--- src/rtl/keypad_pkg.sv ---
// Shared constants for the keypad conditioning slice.
// NUM_KEYS_DEFAULT : number of keypad lines on the board (0-9, '*', '#')
// KEY_*            : key indices as they appear on key_code
// KEY_CODE_W       : width of the encoded key index
package keypad_pkg;

  localparam int NUM_KEYS_DEFAULT = 12;
  localparam int KEY_CODE_W       = 4;

  localparam logic [KEY_CODE_W-1:0] KEY_0    = 4'd0;
  localparam logic [KEY_CODE_W-1:0] KEY_1    = 4'd1;
  localparam logic [KEY_CODE_W-1:0] KEY_2    = 4'd2;
  localparam logic [KEY_CODE_W-1:0] KEY_3    = 4'd3;
  localparam logic [KEY_CODE_W-1:0] KEY_4    = 4'd4;
  localparam logic [KEY_CODE_W-1:0] KEY_5    = 4'd5;
  localparam logic [KEY_CODE_W-1:0] KEY_6    = 4'd6;
  localparam logic [KEY_CODE_W-1:0] KEY_7    = 4'd7;
  localparam logic [KEY_CODE_W-1:0] KEY_8    = 4'd8;
  localparam logic [KEY_CODE_W-1:0] KEY_9    = 4'd9;
  localparam logic [KEY_CODE_W-1:0] KEY_STAR = 4'd10;
  localparam logic [KEY_CODE_W-1:0] KEY_HASH = 4'd11;

endpackage

--- src/rtl/key_debounce_ch.sv ---
// One keypad channel: synchroniser, stability counter, debounced level and
// press (rising-edge) pulse.
// Ports:
//   clk   : system clock, all state on posedge
//   rst   : asynchronous active-high reset
//   raw   : raw key line, 1 = pressed, asynchronous, may bounce
//   level : debounced key state
//   press : 1-cycle pulse in the cycle level rises
module key_debounce_ch
  import keypad_pkg::*;
#(
  parameter int DEBOUNCE_CYCLES = 10000,
  parameter int SYNC_STAGES     = 2
) (
  input  logic clk,
  input  logic rst,
  input  logic raw,
  output logic level,
  output logic press
);

  localparam int CW = $clog2(DEBOUNCE_CYCLES + 1);
  localparam logic [CW-1:0] LAST = CW'(DEBOUNCE_CYCLES - 1);

  logic [SYNC_STAGES-1:0] sync_q;
  logic                   sync;
  logic [CW-1:0]          cnt;

  assign sync = sync_q[SYNC_STAGES-1];

  // cnt counts consecutive cycles where the synchronised input disagrees
  // with the accepted level; any agreeing cycle restarts it, so a bounce
  // back to the stable value throws away the partial count. Accepting a
  // change clears it, so it never wraps.
  always_ff @(posedge clk or posedge rst) begin
    if (rst) begin
      sync_q <= '0;
      cnt    <= '0;
      level  <= 1'b0;
      press  <= 1'b0;
    end else begin
      sync_q <= {sync_q[SYNC_STAGES-2:0], raw};
      press  <= 1'b0;
      if (sync != level) begin
        if (cnt == LAST) begin
          level <= sync;
          cnt   <= '0;
          // Only presses pulse; releases just drop level.
          press <= sync;
        end else begin
          cnt <= cnt + 1'b1;
        end
      end else begin
        cnt <= '0;
      end
    end
  end

endmodule

--- src/rtl/keypad_debounce.sv ---
// Keypad conditioning: per-key debounce channels plus a single-press encoder.
// Ports:
//   clk       : system clock
//   rst       : asynchronous active-high reset
//   key_raw   : raw keypad lines, 1 = pressed
//   key_level : debounced key states
//   key_pulse : 1-cycle pulse per debounced press
//   key_valid : 1-cycle, exactly one key_pulse bit set
//   key_code  : pressed key index (lowest index when several pulse)
//   key_multi : 1-cycle, two or more key_pulse bits set
//   any_held  : OR of key_level
//
// Output contract: key_pulse, key_valid and key_multi are single-cycle
// strobes synchronous to clk with no ready/back-pressure; a consumer must
// sample them on the edge following their assertion or lose them. key_code
// is only meaningful while key_valid is high.
module keypad_debounce
  import keypad_pkg::*;
#(
  parameter int NUM_KEYS        = NUM_KEYS_DEFAULT,
  parameter int DEBOUNCE_CYCLES = 10000,
  parameter int SYNC_STAGES     = 2
) (
  input  logic                  clk,
  input  logic                  rst,
  input  logic [NUM_KEYS-1:0]   key_raw,
  output logic [NUM_KEYS-1:0]   key_level,
  output logic [NUM_KEYS-1:0]   key_pulse,
  output logic                  key_valid,
  output logic [KEY_CODE_W-1:0] key_code,
  output logic                  key_multi,
  output logic                  any_held
);

  for (genvar i = 0; i < NUM_KEYS; i++) begin : g_ch
    key_debounce_ch #(
      .DEBOUNCE_CYCLES (DEBOUNCE_CYCLES),
      .SYNC_STAGES     (SYNC_STAGES)
    ) u_ch (
      .clk   (clk),
      .rst   (rst),
      .raw   (key_raw[i]),
      .level (key_level[i]),
      .press (key_pulse[i])
    );
  end

  // Saturating popcount (0, 1, 2 = "two or more") and lowest set index.
  logic [1:0]            pulse_cnt;
  logic [KEY_CODE_W-1:0] low_idx;

  always_comb begin
    pulse_cnt = 2'd0;
    low_idx   = '0;
    for (int i = NUM_KEYS - 1; i >= 0; i--) begin
      if (key_pulse[i]) begin
        pulse_cnt = (pulse_cnt == 2'd2) ? 2'd2 : pulse_cnt + 2'd1;
        low_idx   = KEY_CODE_W'(i);
      end
    end
  end

  // key_pulse is already a flop output in each channel, so decoding it here
  // keeps the encoder outputs in the same cycle as the pulse while remaining
  // driven only by registers (no path from key_raw). code_q remembers the
  // last code for the idle cycles.
  logic [KEY_CODE_W-1:0] code_q;

  always_ff @(posedge clk or posedge rst) begin
    if (rst) begin
      code_q <= '0;
    end else if (|key_pulse) begin
      code_q <= low_idx;
    end
  end

  assign key_valid = (pulse_cnt == 2'd1);
  assign key_multi = (pulse_cnt == 2'd2);
  assign key_code  = (|key_pulse) ? low_idx : code_q;
  assign any_held  = |key_level;

endmodule

--- config.mk ---
export PLATFORM = asap7
export DESIGN_NAME = keypad_debounce
export DESIGN_NICKNAME = d
export VERILOG_FILES = /design/src/rtl/keypad_pkg.sv /design/src/rtl/key_debounce_ch.sv /design/src/rtl/keypad_debounce.sv
export SDC_FILE = /design/constraint.sdc
export NUM_CORES = 1
export LEC_CHECK = 0
export ABC_CLOCK_PERIOD_IN_PS = 230
export BUFFER_PORTS_ARGS = -buffer_cell BUFx2_ASAP7_75t_R
export CORE_ASPECT_RATIO = 0.9
export CORE_MARGIN = 1
export CORE_UTILIZATION = 59
export CORNER = BC
export CTS_CLUSTER_DIAMETER = 25
export DETAILED_ROUTE_END_ITERATION = 8
export PLACE_DENSITY = 0.83
export SYNTH_ARGS = -nofsm -noshare
export SYNTH_HDL_FRONTEND = slang
export SYNTH_HIERARCHICAL = 1
export SYNTH_MINIMUM_KEEP_SIZE = 0
export SYNTH_SLANG_ARGS = --single-unit
--- constraint.sdc ---
# times in ps, capacitances in fF
create_clock -name clk -period 230 [get_ports clk]
set_input_delay 11.5 -clock clk [delete_from_list [all_inputs] [get_ports clk]]
set_output_delay 11.5 -clock clk [all_outputs]
set_load 5 [all_outputs]
==> results.md, run 1 <==
* Outcome: finished, violations left
* Failing checks: setup timing
* Switching part of the total power at between 20% and 30%
* Die Footprint at 346 sq um
* DRC Markers at 0
* Vias in the first global route at a little under 10k
* Core Rows at 58
* Starting DRT DRC Count at between 300 and 400
* CTS sink count at between 200 and 250
* Critical Path End Type: primary output
* Maxcap violations at 0
* Psw at 643 uW
* Slew margin rel. at between 60% and 70%
* Vias at 10.7k
* Worst-path clk slew at 13 ps
* WHS Endpoint: g_ch[9].u_ch/sync_q[0]
* Synthesized area per cell at about 0.16 sq um
* Max clock buf depth at 3
* P&R area growth vs syn at 16.1%
* Synth top area cells: DFFASRHQNx1, OAI21x1, AND3x1, AOI21x1, OR3x1
* Final period utilization at 126%
* Critical path launch point type: flip-flop
* FILL cells at 1,323
* Seq pwr share at between 30 and 40%
* Flop2flop setup slack at about 26 ps
* Htree depth at 1
* Least-Margin Pin Slew at ~120 ps
* Maximum number of pins on one net before global-route repair at 19
* Die width at 19.5 um
* N_diodes at 0
* Core Area at 273 sq um
* PortBufs at 44
* Synth area leader: DFFASRHQNx1
* Layout cell share with drive strength beyond 1 at 27.2%
* Total GRT Usage at a little under a tenth
* Critical path type: flip-flop to primary output
* Final core utilization at 69.2%
* Comb power frac at about 8.5%
* Placed cell area at around 180 sq um
* Cell Pwr Density at 12,300 mW/mm^2
* Register area share after synthesis at 51.3%
* Top cell type's share of synthesized area at about 51%
* Synth Register Bits at 220
* Grt ovf at 0
* Final slew viol count at 0
* Total CTS buffers at 25
* Share of total power in the clock network at a little over half
* IO Pins at 45
* Fmax at between 3000 and 4000 MHz
* R2R depth at 4
* P_int at around 1.7 mW
* Yosys cell types at 37
* Fin crit period at between 200 and 300 ps
* Fin Setup TNS at -242 ps
* Cell area after synthesis at between 150 and 200 sq um
* Worst hold slack at between 9 and 10 ps
* Hold Path Depth at 7
* Routed wire per std cell at ~1.8 um
* Routability Congestion at approximately 0.57
* Required time worst endpoint at about 220 ps
* Starting Density at between 50% and 60%
* R2r startpoint: g_ch[2].u_ch/cnt[0]
* Dpl hpwl at ~1900 um
* DR pass1 iterations at 5
* Unrepaired setup endpoints after global routing: true
* Nets at between 1k and 1.5k
* YS warnings at 44
* Worst-Skew Late Latency at 71 ps
* Endpoint of the worst register-to-register path: g_ch[2].u_ch/cnt[13]
* Lkg Pwr at a little over 90 nW
* Final Hold Fails at 0
* CTS tree: built
* Final wirelength at about 2700 um
* Hold Path Origin: key_raw[9]
* Antenna Nets Post-Route at 0
* Register area at around 83 sq um
* Worst VDD drop at approximately 4300 uV
* Final WS setup at -59.6 ps
* Die span in y at 17.8 um
* Skew final at 4.57 ps
* Root Driver: BUFx4
* Multi-input gate area at between 60 and 70 sq um
* First-pass GRT wire length at between 4000 and 5000 um
* Crit path DAT at approximately 280 ps
* Vias per cell at 7.03
* Final setup viols at 7
* Post-route cell area at around 190 sq um
* Post-synthesis cell count at approximately 1.0k
* CP Max Fanout at 4
* Min-delay worst type: input port to flip-flop
## Yosys cell counts, drive strengths merged
cell type and number:
DFFASRHQN 220, AND3 122, INV 109, OAI21 86, OR3 78, AOI21 63
BUF 54, NAND2 49, OR4 40, AND2 38, AND4 37, XOR2 36
OR2 25, OA211 15, NOR3 13, TIEHI 13, AND5 12, AO21 8
NOR2 8, AOI211 3, OR5 3, OA21 2, AO221 1, MAJ 1
OA31 1, OA33 1, XNOR2 1
## critical path: stages, from the launching register on
cell and delay, ps:
DFFASRHQNx1 43, INVx2 7, OR4x2 34, OA211x2 28, OAI21x1 16, AND4x2 30
AND2x4 15, OA31x2 18, BUFx6f 14
## power by group through the flow
stage / Combinational, mW / Sequential, mW / Clock [mW]
6_report: 0.199 / 0.912 / 1.22
5_1_grt: 0.210 / 0.913 / 1.28
4_1_cts: 0.197 / 0.912 / 1.23
3_5_place_dp: 0.169 / 0.931 / 0
3_3_place_gp: 0.166 / 0.931 / 0
2_1_floorplan: 0.141 / 0.931 / 0
## cell usage in the layout (no fill, tap or decap), drive strengths merged
cell type / instances
OR5: 3
OA33: 1
OA21: 2
OR3: 78
AOI21: 63
AND2: 38
XOR2: 36
NOR3: 13
AOI211: 3
OR2: 25
XNOR2: 1
AND5: 12
OAI21: 86
OA211: 15
AO21: 8
NOR2: 8
AO221: 1
DFFASRHQN: 220
AND3: 122
NAND2: 49
INV: 110
OR4: 40
BUF: 208
OA31: 1
MAJ: 1
TIEHI: 220
AND4: 37
## cell type report
class / instances / area share (%)
timing repair buffer: 168 / 7.00
tie: 220 / 5.09
multi-input combinational: 643 / 35.9
clock inverter: 1 / 0.0386
sequential: 220 / 44.1
clock buffer: 40 / 3.44
inverter: 109 / 2.61
tap: 116 / 1.79
## sequential cells by signal, indices dropped and copies added, names as in the netlist
name,flops
g_ch.u_ch/sync_q,24
g_ch.u_ch/cnt,168
g_ch.u_ch/level,12
g_ch.u_ch/press,12
code_q,4
## stage by stage
stage / setup WS [ps] / total power [mW] / instances
6_report: -59.6 / 2.33 / 1517
5_1_grt: -71.0 / 2.40 / 1517
4_1_cts: -62.0 / 2.34 / 1515
3_5_place_dp: 5.63 / 1.10 / 1385
3_3_place_gp: 7.58 / 1.10 / 1385
2_1_floorplan: 0.734 / 1.07 / 1246
## how the worst max path moves through the flow
stage | slack, ps | depth (start not counted) | end | from
floorplan | 0.7 | 7 | key_valid | g_ch[10].u_ch/press
global placement | 8 | 8 | key_valid | g_ch[8].u_ch/press
detailed placement | 6 | 8 | key_valid | g_ch[8].u_ch/press
CTS | -62 | 8 | key_valid | g_ch[11].u_ch/press
global route | -71 | 9 | key_multi | g_ch[11].u_ch/press
finish | -60 | 8 | key_valid | g_ch[11].u_ch/press
## what timing repair did
action / 4_1_cts / 5_1_grt
hold buffers: 76 / 0
resized for setup: 17 / 2
pin swaps: 10 / 3
setup endpoints to repair: 7 / 7
setup buffers: 13 / 2
endpoints found under the hold margin: 232 / 0
## cells by family after synthesis
family                   after synthesis  share of synthesized area [%]
buffers and inverters                163                           6.69
XOR/XNOR                              37                           3.65
AND/OR/NAND/NOR                      425                           25.0
other                                 13                          0.349
flip-flops                           220                           51.3
AO/OA/AOI/OAI                        180                           12.9
adder cells (fa/ha/maj)                1                         0.0806
## per-layer routing
layer	wire length (um)	GRT usage, %	up-vias
M6	0	0	0
M4	254	2.13	62
M7	0	0	-
M5	107	2.56	0
M1	-	-	4046
M2	992	22.7	6030
M3	1360	19.2	532
No activity file was read; power rests on OpenSTA's default activity.
==> run 2, diff against run 1 <==
- CELL_PAD_IN_SITES_DETAIL_PLACEMENT: not set -> 0
- CELL_PAD_IN_SITES_GLOBAL_PLACEMENT: not set -> 1
- CORE_UTILIZATION: 59 -> 52
- PLACE_DENSITY: 0.83 -> 0.86
==> run 2 against run 1 <==
  * Critical endpoint unchanged
  * Via count is 0.67% lower
  * Clock-buffer cell count up 4
  * The run still ends with setup timing unresolved
  * Non-clock buffer count decreased by 4
  * Cell count grew 0.40%
  * Power rose by 1.9%
==> results.md, run 2 (synthesis gave the netlist of run 1 again) <==
* Outcome: finished, violations left
* Failing checks: setup timing
* Die span in y at 18.8 um (+5.8%)
* First-pass GRT wire length at 4520 um (+0.49%)
* CP Max Fanout at 4 (unchanged)
* Htree depth at 1 (unchanged)
* Fin crit period at 293 ps (+2.88 ps)
* Fmax at 3420 MHz (-0.98%)
* Die Footprint at 388 sq um (+12%)
* Maximum number of pins on one net before global-route repair at 19 (unchanged)
* R2r startpoint: g_ch[1].u_ch/cnt[1]
* CTS sink count at 220 (unchanged)
* Lkg Pwr at 90.9 nW (-0.22%)
* N_diodes at 0 (unchanged)
* Top delay family on crit path: simple AND/OR/NAND/NOR gates
* Nets at 1,398 (-0.21%)
* Vias per cell at 6.96 (-1.1%)
* Crit path DAT at 281 ps (+3 ps)
* CP max stage cell: DFFASRHQNx1
* Power Total at 2.37 mW (+1.9%)
* Final Hold Fails at 0 (unchanged)
* Unrepaired setup endpoints after global routing: true
* IO Pins at 45 (unchanged)
* Root Driver: BUFx4
* P&R area growth vs syn at 16.3%
* Die width at 20.6 um (+5.8%)
* Final period utilization at 127% (+1.3 points)
* DR pass1 iterations at 5 (unchanged)
* CP Cell Sequence: INVx2, OR4x2, OA211x2, OAI21x1, AND4x2, AND2x4, OA31x2, BUFx6f
* Routability Congestion at 0.549 (-3.8%)
* Slew margin rel. at 60.6% (-1.7 points)
* Placed cell area at 175 sq um (+0.15%)
* Final wirelength at 2750 um (+1.4%)
* Final core utilization at 61.8% (-7.4 points)
* Max clock buf depth at 3 (unchanged)
* Most frequent cells in the layout: DFFASRHQNx1, TIEHIx1, BUFx2
* Antenna Nets Post-Route at 0 (unchanged)
* Post-route cell area at 189 sq um (+0.10%)
* Placed insts at 1,392 (+0.51%)
* Min-delay worst type: input port to flip-flop
* Starting DRT DRC Count at 245 (-32%)
* PortBufs at 44 (unchanged)
* Final WS setup at -62.5 ps (-2.88 ps)
* Hold Path Origin: key_raw[11]
* Required time worst endpoint at 219 ps (about the same)
* Endpoint of the worst register-to-register path: g_ch[1].u_ch/cnt[13]
* Most flop-heavy register: g_ch.u_ch/cnt
* DRC Markers at 0 (unchanged)
* Final setup viols at 7 (unchanged)
* Least-Margin Pin Slew at 126 ps (+5.32 ps)
* Layout cell share with drive strength beyond 1 at 27.3% (+0.071 points)
* R2R depth at 4 (unchanged)
* Critical path buffer and inverter count at 2 (unchanged)
* Vias in the first global route at 9,643 (unchanged)
* Routed wire per std cell at 1.81 um (+0.96%)
* Post-route non-filler standard cell count at 1,523 (+0.40%)
* Skew final at 5.82 ps (+1.25 ps)
* Critical path type: flip-flop to primary output
* Total GRT Usage at 8.60% (-0.85 points)
* Starting Density at 53.2% (-6.4 points)
* Flop2flop setup slack at 25 ps (about the same)
* WHS Endpoint: g_ch[11].u_ch/sync_q[0]
* Worst hold slack at 8.13 ps (-1.77 ps)
* Hold Path Depth at 7 (unchanged)
* CTS tree: built
* Max FFs per register at 168 (unchanged)
* Total CTS buffers at 26 (+4.0%)
* Maxcap violations at 0 (unchanged)
* Core Rows at 61 (+5.2%)
* Cell Pwr Density at 12,500 mW/mm^2 (+1.8%)
* Grt ovf at 0 (unchanged)
* Largest regs: g_ch.u_ch/cnt: 168 flops, g_ch.u_ch/sync_q: 24 flops
* Worst-Skew Late Latency at 74 ps (+2 ps)
* Final slew viol count at 0 (unchanged)
* Critical Path End Type: primary output
* Worst VDD drop at 3960 uV (-7.8%)
* Dpl hpwl at 1910 um (+0.21%)
* Vias at 10.6k (-0.67%)
* Slowest stage delay, CP at 42 ps (about the same)
* Critical path launch point type: flip-flop
* Core Area at 306 sq um (+12%)
* Worst-path clk slew at 12 ps (about the same)
run 2: changes by cell type in the layout (fill, tap and decap cells not counted):
| cell | previous run | this run |
|---|---|---|
| BUFx8 | 28 | 30 |
| BUFx12 | 4 | 3 |
| BUFx2 | 118 | 121 |
| BUFx4f | 0 | 2 |
| BUFx3 | 52 | 47 |
| BUFx6f | 3 | 2 |
| INVx3 | 1 | 2 |
| INVx1 | 98 | 97 |
run 2: routing by layer:
| layer | vias up | GRT usage (%) | share of wire, % | wire (um) |
|---|---|---|---|---|
| M2 | 6034 | 20.2 | 39 | 1070 |
| M4 | 71 | 2.55 | 8.5 | 233 |
| M1 | 4043 | - | - | - |
| M6 | 0 | 0 | 0 | 0 |
| M7 | - | 0 | 0 | 0 |
| M3 | 451 | 17.1 | 48 | 1330 |
| M5 | 0 | 2.51 | 4.3 | 117 |
run 2: layout make-up:
cell class	count	area, sq um
clock buffers	44	6.84
tie cells	220	9.62
repair buffers	164	12.9
flip-flops and latches	220	83.4
well taps	122	3.56
multi-input cells	643	67.9
inverters	109	4.96
clock inverters	1	0.0729
fillers	1585	117
run 2: worst max path at each step:
stage                        start         to  slack (ps)  cells past startpoint
2_1_floorplan  g_ch[10].u_ch/press  key_valid         0.7                      7
3_3_place_gp    g_ch[8].u_ch/press  key_valid           7                      8
3_5_place_dp    g_ch[8].u_ch/press  key_valid           7                      8
4_1_cts        g_ch[11].u_ch/press  key_valid         -64                      8
5_1_grt         g_ch[8].u_ch/press  key_valid         -73                      8
6_report        g_ch[9].u_ch/press  key_valid         -63                      8
run 2: where the power goes:
| group | internal, mW | switching (mW) | leakage [nW] | total (mW) |
|---|---|---|---|---|
| sequential | 0.882 | 0.0293 | 22.6 | 0.911 |
| clock | 0.751 | 0.509 | 5.88 | 1.26 |
| combinational | 0.0808 | 0.120 | 62.4 | 0.201 |
| total | 1.71 | 0.658 | 90.9 | 2.37 |
run 2: what timing repair did:
action                                  in CTS  in global routing
hold endpoints to repair                   232                  0
setup buffers                               10                  0
pin swaps                                   12                  4
hold buffers                                76                  0
endpoints found under the setup margin       7                  7
resized for setup                           20                  2
run 2: worst min-delay path: cells and delay by family:
| kind | cells | cell delay [ps] |
|---|---|---|
| buf+inv | 7 | 82 |
run 2: per-stage QoR:
step / setup WS, ps / setup TNS, ps
6_report: -62.5 / -240
5_1_grt: -73.5 / -323
4_1_cts: -63.8 / -260
3_5_place_dp: 6.55 / 0
3_3_place_gp: 7.01 / 0
2_1_floorplan: 0.734 / 0
==> run 3, diff against run 2 <==
- CORE_UTILIZATION: 52 -> 53
- CTS_BUF_LIST: not set -> BUFx2_ASAP7_75t_R BUFx4_ASAP7_75t_R BUFx8_ASAP7_75t_R
- PLACE_DENSITY: 0.86 -> 0.88
==> run 3 against run 2 <==
  * The run still ends with setup timing unresolved
  * Sequential power about the same
  * Clock skew decreased by 0.15 ps
  * Clock-buffer cell count unchanged
  * Combinational power about the same
  * Global-route usage increased by 0.14 points
  * Cell count increased by 0.13%
  * Design area decreased by 0.20%
  * Critical endpoint is now key_multi
  * Critical path depth increased by 1
  * Wire length decreased by 1.2%
  * Clock power decreased by 6%
  * Flip-flop and latch count unchanged
  * Worst hold slack improved by 0.63 ps
==> results.md, run 3 (synthesis gave the netlist of run 1 again) <==
* Outcome: finished, violations left
* Least-Margin Pin Slew at 119 ps (-7.28 ps)
* Routability Congestion at 0.561 (+2.2%)
* P_int at 1.64 mW (-4.0%)
* Post-route cell area at 189 sq um (-0.20%)
* Starting DRT DRC Count at 218 (-11%)
* R2r startpoint: g_ch[10].u_ch/cnt[1]
* R2R depth at 4 (unchanged)
* PortBufs at 44 (unchanged)
* Cell Pwr Density at 12,200 mW/mm^2 (-2.8%)
* Crit path DAT at 278 ps (-3 ps)
* Most flop-heavy register: g_ch.u_ch/cnt
* Antenna Nets Post-Route at 0 (unchanged)
* Final WS setup at -59.4 ps (+3.14 ps)
* Slowest stage delay, CP at 42 ps (about the same)
* Vias per cell at 6.95 (about the same)
* Worst hold slack at 8.76 ps (+0.632 ps)
* Endpoint of the worst register-to-register path: g_ch[10].u_ch/cnt[13]
* Final core utilization at 62.3% (+0.42 points)
* CP Max Fanout at 6 (+2)
* Post-route non-filler standard cell count at 1,525 (+0.13%)
* Lkg Pwr at 90.5 nW (-0.49%)
* Failing checks: setup timing
* Fin crit period at 289 ps (-3.14 ps)
* Placed cell area at 175 sq um (-0.15%)
* Nets at 1,398 (unchanged)
* IO Pins at 45 (unchanged)
* Maxcap violations at 0 (unchanged)
* Fin Setup TNS at -233 ps (+6.86 ps)
* Share of total power in the clock network at 51.7% (-1.4 points)
* Htree depth at 1 (unchanged)
* DRC Markers at 0 (unchanged)
* Total CTS buffers at 26 (unchanged)
* Final wirelength at 2720 um (-1.2%)
* Core Area at 303 sq um (-0.87%)
* Worst-path clk slew at 12 ps (about the same)
* CTS sink count at 220 (unchanged)
* Crit path launch: g_ch[8].u_ch/press
* Psw at 657 uW (-0.26%)
* Core Rows at 61 (unchanged)
* Switching part of the total power at 28.5% (+0.78 points)
* Worst VDD drop at 4210 uV (+6.2%)
* Top delay family on crit path: compound AO/OA/AOI/OAI gates
* Power Total at 2.30 mW (-3.0%)
* Seq pwr share at 39.6% (+1.2 points)
* Vias at 10.6k (+0.038%)
* Most frequent cells in the layout: DFFASRHQNx1, TIEHIx1, BUFx2
* Slew margin rel. at 62.8% (+2.3 points)
* CP Cell Sequence: INVx2, OR4x2, BUFx3, AOI211x1, OAI21x1, OA211x2, AO21x1, OAI21x1, BUFx3
* First-pass GRT wire length at 4520 um (about the same)
* Required time worst endpoint at 219 ps (about the same)
* Critical Path End Type: primary output
* Starting Density at 53.7% (+0.47 points)
* Flop2flop setup slack at 26 ps (+2 ps)
* Die Footprint at 381 sq um (-1.7%)
* Hold Path Origin: key_raw[11]
* WHS Endpoint: g_ch[11].u_ch/sync_q[0]
* Root Driver: BUFx4
* Comb power frac at 8.6% (about the same)
* Skew final at 5.66 ps (-0.154 ps)
* CTS tree: built
* Critical path buffer and inverter count at 3 (+1)
* Routed wire per std cell at 1.78 um (-1.3%)
* Final setup viols at 7 (unchanged)
* Die span in y at 18.6 um (-0.85%)
* Vias in the first global route at 9,675 (+0.33%)
* Max FFs per register at 168 (unchanged)
* Placed insts at 1,389 (-0.22%)
* N_diodes at 0 (unchanged)
* Grt ovf at 0 (unchanged)
* Critical path type: flip-flop to primary output
* Critical path launch point type: flip-flop
* Hold Path Depth at 7 (unchanged)
* Maximum number of pins on one net before global-route repair at 19 (unchanged)
* CP max stage cell: DFFASRHQNx1
* DR pass1 iterations at 4 (-1)
* Total GRT Usage at 8.75% (+0.14 points)
* Pre-CTS setup slack at 3.73 ps (-2.82 ps)
* Dpl hpwl at 1910 um (-0.13%)
* Fmax at 3460 MHz (+1.1%)
* P&R area growth vs syn at 16.0%
* Unrepaired setup endpoints after global routing: true
* Layout cell share with drive strength beyond 1 at 27.4% (+0.10 points)
* Final period utilization at 126% (-1.4 points)
* Die width at 20.5 um (-0.86%)
* Final slew viol count at 0 (unchanged)
* Final Hold Fails at 0 (unchanged)
* Worst-Skew Late Latency at 72 ps (about the same)
* Largest regs: g_ch.u_ch/cnt: 168 flops, g_ch.u_ch/sync_q: 24 flops
* Min-delay worst type: input port to flip-flop
* Max clock buf depth at 3 (unchanged)
==> run 3: cell types whose count changed in the layout (fill, tap and decap cells not counted) <==
cell and delta:
INVx3 -1, BUFx12 -3, BUFx2 +3, INVx2 +3
==> run 3: layer usage <==
layer / share of wire, % / GRT usage, % / wire length [um] / vias up
M3: 50 / 17.8 / 1370 / 451
M2: 38 / 21.6 / 1040 / 6045
M6: 0 / 0 / 0 / 0
M1: - / - / - / 4045
M5: 2.8 / 1.75 / 75 / 0
M7: 0 / 0 / 0 / -
M4: 8.5 / 1.92 / 230 / 62
==> run 3: final cells by class <==
cell class / instances / area, sq um
multi-input combinational: 643 / 67.9
clock buffer: 44 / 6.36
sequential: 220 / 83.4
tie: 220 / 9.62
fill: 1579 / 114
clock inverter: 3 / 0.190
timing repair buffer: 164 / 12.9
inverter: 109 / 4.94
tap: 122 / 3.56
==> run 3: worst max-delay path by stage <==
stage	endpoint	slack [ps]	depth (start not counted)
finish	key_multi	-59	9
global route	key_multi	-70	8
CTS	key_multi	-62	9
detailed placement	key_valid	4	8
global placement	key_valid	5	8
floorplan	key_valid	0.7	7
==> run 3: what timing repair did <==
item                       in CTS  in global routing
setup endpoints to repair       7                  7
setup buffers                   9                  4
pin swaps                      11                  1
hold buffers                   76                  0
cloned                          0                  0
resized for setup              20                  1
hold endpoints to repair      232                  0
==> run 3: power groups by stage <==
stage / Clock, mW / Sequential, mW / Combinational (mW)
after floorplan: 0 / 0.931 / 0.141
after global placement: 0 / 0.931 / 0.167
after detailed placement: 0 / 0.931 / 0.169
after CTS: 1.20 / 0.912 / 0.197
after global routing: 1.25 / 0.913 / 0.211
final: 1.19 / 0.912 / 0.198
==> run 3: tightest hold or removal path: cells and delay by family <==
family / cells / cell delay [ps]
buf+inv: 7 / 82
